File: config.mk
export PLATFORM = asap7
export DESIGN_NAME = keypad_scanner
export DESIGN_NICKNAME = d
export VERILOG_FILES = /design/src/rtl/keypad_pkg.sv /design/src/rtl/keypad_decoder.sv /design/src/rtl/keypad_scanner.sv
export SDC_FILE = /design/constraint.sdc
export NUM_CORES = 1
export LEC_CHECK = 0
export BUFFER_PORTS_ARGS = -buffer_cell BUFx2_ASAP7_75t_R
export CAP_MARGIN = 20
export CORE_UTILIZATION = 31
export CORNER = TC
export CTS_CLUSTER_SIZE = 28
export DETAILED_ROUTE_END_ITERATION = 10
export PLACE_DENSITY = 0.6
export SYNTH_ARGS = -nofsm -noshare
export SYNTH_HDL_FRONTEND = slang
export SYNTH_HIERARCHICAL = 1
export SYNTH_MINIMUM_KEEP_SIZE = 0
export SYNTH_SLANG_ARGS = --single-unit
File: constraint.sdc
# times in ps, capacitances in fF
create_clock -name clk -period 390 [get_ports clk]
set_input_delay 0 -clock clk [delete_from_list [all_inputs] [get_ports clk]]
set_output_delay 0 -clock clk [all_outputs]
set_load 2 [all_outputs]
File: src/rtl/keypad_pkg.sv
// Package for the keypad scanner.
// Holds the shared scanner state type, the column constants and a one-hot
// to index helper that the decoder uses.
package keypad_pkg;

    typedef enum logic [1:0] {
        SCAN       = 2'd0,
        DEBOUNCE   = 2'd1,
        PRESSED    = 2'd2,
        RELEASE_DB = 2'd3
    } scan_state_t;

    localparam int unsigned NUM_COLS = 4;
    localparam logic [NUM_COLS-1:0] COL_RESET = 4'b0001;

    // Index of the set bit in a 4-bit one-hot vector (highest set bit wins).
    function automatic logic [1:0] onehot_index(input logic [3:0] v);
        logic [1:0] idx;
        idx = '0;
        for (int unsigned i = 0; i < 4; i++) begin
            if (v[i]) begin
                idx = 2'(i);
            end
        end
        return idx;
    endfunction

endpackage

File: src/rtl/keypad_decoder.sv
// Combinational keypad decoder.
// Maps a one-hot (row, col) pair to a 4-bit key code: key = row_index*4 + col_index.
// Ports:
//   row - one-hot row of the pressed key
//   col - one-hot column of the pressed key
//   key - decoded 4-bit key value
module keypad_decoder
    import keypad_pkg::*;
(
    input  logic [3:0]          row,
    input  logic [NUM_COLS-1:0] col,
    output logic [3:0]          key
);

    always_comb begin
        key = {onehot_index(row), onehot_index(col)};
    end

endmodule

File: src/rtl/keypad_scanner.sv
// 4x4 matrix keypad scanner.
// Drives one column at a time, samples the synchronized rows, debounces a
// single key press and release, and reports the decoded key.
// Ports:
//   clk       - system clock
//   reset     - synchronous, active-low reset
//   rows      - raw row inputs, active-high, asynchronous to clk
//   col       - one-hot column drive, active-high
//   key       - decoded value of the last accepted key
//   key_valid - one-cycle pulse when a new key is accepted
//   key_held  - high while the accepted key is held or its release is debounced
module keypad_scanner
    import keypad_pkg::*;
#(
    parameter int unsigned SCAN_CYCLES     = 4,
    parameter int unsigned DEBOUNCE_CYCLES = 50000
) (
    input  logic                clk,
    input  logic                reset,
    input  logic [3:0]          rows,
    output logic [NUM_COLS-1:0] col,
    output logic [3:0]          key,
    output logic                key_valid,
    output logic                key_held
);

    localparam int unsigned CNT_MAX = (SCAN_CYCLES > DEBOUNCE_CYCLES) ? SCAN_CYCLES : DEBOUNCE_CYCLES;
    localparam int unsigned CNT_W   = (CNT_MAX > 1) ? $clog2(CNT_MAX) : 1;
    localparam logic [CNT_W-1:0] SCAN_LAST = CNT_W'(SCAN_CYCLES - 1);
    localparam logic [CNT_W-1:0] DB_LAST   = CNT_W'(DEBOUNCE_CYCLES - 1);

    scan_state_t          state_q, state_d;
    logic [3:0]           rows_meta_q, rows_s_q;
    logic [NUM_COLS-1:0]  col_q, col_d;
    logic [CNT_W-1:0]     cnt_q, cnt_d;
    logic [3:0]           row_l_q, row_l_d;
    logic [3:0]           key_q, key_d;
    logic                 key_valid_q, key_valid_d;
    logic                 key_held_q, key_held_d;

    logic [3:0]           dec_key;
    logic [NUM_COLS-1:0]  col_next;
    logic                 rows_onehot;
    logic                 row_l_present;

    // col_q is frozen outside SCAN, so it doubles as the latched column.
    keypad_decoder u_decoder (
        .row (row_l_q),
        .col (col_q),
        .key (dec_key)
    );

    always_comb begin
        col_next      = {col_q[NUM_COLS-2:0], col_q[NUM_COLS-1]};
        rows_onehot   = (rows_s_q != '0) && ((rows_s_q & (rows_s_q - 4'd1)) == '0);
        row_l_present = (rows_s_q & row_l_q) != '0;
    end

    always_comb begin
        state_d     = state_q;
        col_d       = col_q;
        cnt_d       = cnt_q;
        row_l_d     = row_l_q;
        key_d       = key_q;
        key_valid_d = 1'b0;
        key_held_d  = key_held_q;

        case (state_q)
            SCAN: begin
                if (cnt_q == SCAN_LAST) begin
                    cnt_d = '0;
                    if (rows_onehot) begin
                        row_l_d = rows_s_q;
                        state_d = DEBOUNCE;
                    end else begin
                        col_d = col_next;
                    end
                end else begin
                    cnt_d = cnt_q + 1'b1;
                end
            end
            DEBOUNCE: begin
                if (rows_s_q != row_l_q) begin
                    state_d = SCAN;
                    cnt_d   = '0;
                    col_d   = col_next;
                end else if (cnt_q == DB_LAST) begin
                    state_d     = PRESSED;
                    key_d       = dec_key;
                    key_valid_d = 1'b1;
                    key_held_d  = 1'b1;
                end else begin
                    cnt_d = cnt_q + 1'b1;
                end
            end
            PRESSED: begin
                if (!row_l_present) begin
                    cnt_d   = '0;
                    state_d = RELEASE_DB;
                end
            end
            RELEASE_DB: begin
                if (row_l_present) begin
                    state_d = PRESSED;
                end else if (cnt_q == DB_LAST) begin
                    key_held_d = 1'b0;
                    state_d    = SCAN;
                    cnt_d      = '0;
                    col_d      = col_next;
                end else begin
                    cnt_d = cnt_q + 1'b1;
                end
            end
            default: begin
                state_d = SCAN;
            end
        endcase
    end

    always_ff @(posedge clk) begin
        if (!reset) begin
            state_q     <= SCAN;
            rows_meta_q <= '0;
            rows_s_q    <= '0;
            col_q       <= COL_RESET;
            cnt_q       <= '0;
            row_l_q     <= '0;
            key_q       <= '0;
            key_valid_q <= 1'b0;
            key_held_q  <= 1'b0;
        end else begin
            // Two-flop synchronizer on the raw rows.
            rows_meta_q <= rows;
            rows_s_q    <= rows_meta_q;
            state_q     <= state_d;
            col_q       <= col_d;
            cnt_q       <= cnt_d;
            row_l_q     <= row_l_d;
            key_q       <= key_d;
            key_valid_q <= key_valid_d;
            key_held_q  <= key_held_d;
        end
    end

    assign col       = col_q;
    assign key       = key_q;
    assign key_valid = key_valid_q;
    assign key_held  = key_held_q;

endmodule

==> results.py <==
metrics = {
    "cells_and_area": {
        "fin_util_pct": 38.1,
        "syn2layout_area_growth_pct": 18.1,
        "nets": 248,
        "drive_above_1_share_pct": 39.1,
        "antennaDiodeCount": 0,
        "design_area_sq_um": 33.1,
    },
    "cts": {
        "post-cts-setup-buffers": 0,
        "clk_latency_ps": 54,
        "numCtsBuffers": 5,
        "cts_resized": 0,
        "path_clk_slew_ps": 38,
        "cts_tree": "built",
        "cts_sinks": 40,
        "clock-root-buffer": "BUFx2",
        "cts_buffer_depth": 2,
        "postCtsHoldBufs": 13,
        "cts_htree_levels": 2,
    },
    "hold_path": {
        "hold_start": "reset",
        "hold_path_class": "in -> reg",
    },
    "global_route": {
        "grt.overflow.total": 0,
        "grt_max_degree": 22,
        "top_usage_layer": "M2",
        "grtUsagem3_pct": 7.69,
        "first_global_vias": 1672,
        "grtUsagem4_pct": 1.05,
        "m2_usage_pct": 9.86,
        "grt_use_total_pct": 4.11,
        "grt_pass1_wl_um": 727,
    },
    "route": {
        "ant_nets": 0,
        "num_vias": 1839,
        "drt-total-wl_um": 437,
        "wire_per_inst_um": 1.41,
        "drt_iter0_drc": 72,
        "wl_m3_um": 201,
        "wl_m2_um": 199,
        "first_pass_iters": 2,
        "vias_per_cell": 5.91,
        "wl_m4_um": 22,
        "drc": 0,
    },
    "logic_synthesis": {
        "avgSynthCellArea_sq_um": 0.135,
        "synth_nets": 214,
        "yosysUniqueCellTypes": 29,
        "ys_ff_latch": 40,
        "netlist_instances": 208,
        "ys_seq_area_share_pct": 41.7,
        "synthesis.area_sq_um": 28.0,
        "ys_warn_count": 33,
    },
    "status": {
        "status": "finished, final reports clean",
    },
    "timing": {
        "holdWs_ps": 3.00,
        "setup_viol": 0,
        "rsz0062_at_grt": "no",
        "final-max-slew-violation-count": 0,
        "relSlewSlack_pct": 74.9,
        "finalHoldViolations": 0,
        "fmax_ghz": 2.76,
        "tns_ps": 0,
        "worst_pin_slew_ps": 80.2,
        "period_needed_ps": 362,
        "finalCritPeriodShare_pct": 92.8,
        "skew_ps": 5.44,
    },
    "power": {
        "p_per_area_mw_per_mm2": 8520,
        "power_uw": 282,
        "ir_drop_mv": 1.56,
        "leakage_uw": 0.0314,
    },
    "setup_path": {
        "r2r_start": "cnt_q[3]$_SDFFE_PN0P_",
        "worstSetupPathType": "reg -> reg",
        "cp_data_required_time_ps": 433,
        "crit_arrival_ps": 404,
        "crit_path_start_kind": "flip-flop",
        "crit_start": "cnt_q[3]$_SDFFE_PN0P_",
        "path_max_fanout": 5,
        "cp-end-kind": "flip-flop",
    },
    "placed_design": {
        "place.gp.congestion": 0.526,
        "dp_hpwl_um": 315,
        "dpl_cell_area_sq_um": 31.0,
        "io_buffers": 15,
    },
    "floorplanning": {
        "core_area_sq_um": 86.8,
        "die_h_um": 11.5,
        "rows": 34,
        "ios": 16,
        "die_width_um": 11.5,
        "dieArea_sq_um": 132,
        "start_util_pct": 32.3,
    },
    "job": {
        "cap_viol_max_count": 0,
    },
}
==> cell usage in the layout, fill, tap and decap left out <==
cell type,instances
INVx3,1
OR4x1,5
NAND2x1,12
AOI221x1,1
BUFx3,8
NOR2x1,12
AOI211x1,1
AND4x1,5
INVx1,24
OR2x2,4
OR5x1,3
BUFx2,33
AND5x1,4
AND2x2,11
OR2x4,2
AOI21x1,1
XOR2x2,10
BUFx24,1
BUFx10,1
NOR3x1,2
OR3x1,7
OA21x2,2
OA211x2,17
AND2x4,1
OAI21x1,7
AO21x1,13
AND3x1,9
OAI22x1,2
DFFHQNx1,40
AO21x2,2
AO211x2,1
OA31x2,1
==> report_power, final <==
group	switching (uW)	internal, uW
logic	25.9	27.7
clock network	41.8	50.2
registers	5.16	131
total	72.9	209
==> cell usage after synthesis <==
master / count / area share (%)
DFFHQNx1: 40 / 42
INVx1: 24 / 3.8
OA211x2: 17 / 7.1
AO21x1: 13 / 4.1
NAND2x1: 12 / 3.8
NOR2x1: 12 / 3.8
AND2x2: 11 / 3.4
XOR2x2: 10 / 5.7
AND3x1: 9 / 2.8
BUFx2: 8 / 2.1
OAI21x1: 7 / 2.9
OR3x1: 7 / 2.2
AND4x1: 5 / 1.8
OR4x1: 5 / 1.8
AND5x1: 4 / 1.7
OR2x2: 4 / 1.3
OR5x1: 3 / 1.3
AO21x2: 2 / 0.73
NOR3x1: 2 / 1.1
OA21x2: 2 / 0.73
OAI22x1: 2 / 1.0
OR2x4: 2 / 0.83
AND2x4: 1 / 0.52
AO211x2: 1 / 0.83
AOI211x1: 1 / 0.63
AOI21x1: 1 / 0.42
AOI221x1: 1 / 0.73
BUFx6f: 1 / 0.52
OA31x2: 1 / 0.78
==> metrics by stage <==
stage,setup slack [ps],instances
6_report,28.2,311
5_1_grt,20.0,311
4_1_cts,30.5,311
3_5_place_dp,37.0,290
3_3_place_gp,38.5,290
2_1_floorplan,29.9,208
==> routing by layer <==
metal,vias to the layer above,share of wire [%]
M7,-,0
M6,0,0
M5,0,3.0
M4,14,5.0
M3,62,46
M2,974,46
M1,789,-
==> logic make-up (layout without fill, tap and decap cells) <==
logic type	after synthesis	in the layout	synth area share [%]
xor gates and xnor gates	10	10	5.73
and+or+nand+nor	77	77	26.3
AOI/OAI and AO/OA	48	48	20.0
DFF	40	40	41.7
buffers and inverters	33	68	6.36
==> registers in the layout (all words and copies together), names as in the netlist <==
| signal | count |
|---|---|
| col | 4 |
| state_q | 2 |
| cnt_q | 16 |
| key_held | 1 |
| rows_meta_q | 4 |
| rows_s_q | 4 |
| key_valid | 1 |
| key | 4 |
| row_l_q | 4 |
==> worst paths after layout <==
check                                               to  slack, ps  depth (start not counted)
worst max register to register  cnt_q[15]$_SDFFE_PN0P_         28                          6
worst min-delay path              key_valid$_SDFF_PP0_          3                          3
worst max-delay path            cnt_q[15]$_SDFFE_PN0P_         28                          6
worst min register to register  rows_s_q[3]$_SDFF_PN0_         46                          1
==> worst max-delay path, cell delays in order (launching register included) <==
cell,delay [ps]
DFFHQNx1,61
OR4x1,52
OR5x1,59
OR5x1,66
OR5x1,57
XOR2x2,38
AND2x4,18
==> final cells by class <==
cell class | count | area (sq um)
Timing Repair Buffer | 36 | 2.74
Clock buffer | 7 | 1.01
Multi-Input combinational cell | 135 | 14.5
Inverter | 24 | 1.05
Fill cell | 408 | 53.7
Tap cell | 68 | 1.98
Clock inverter | 1 | 0.0729
Sequential cell | 40 | 11.7
No activity file was read; power rests on OpenSTA's default activity.
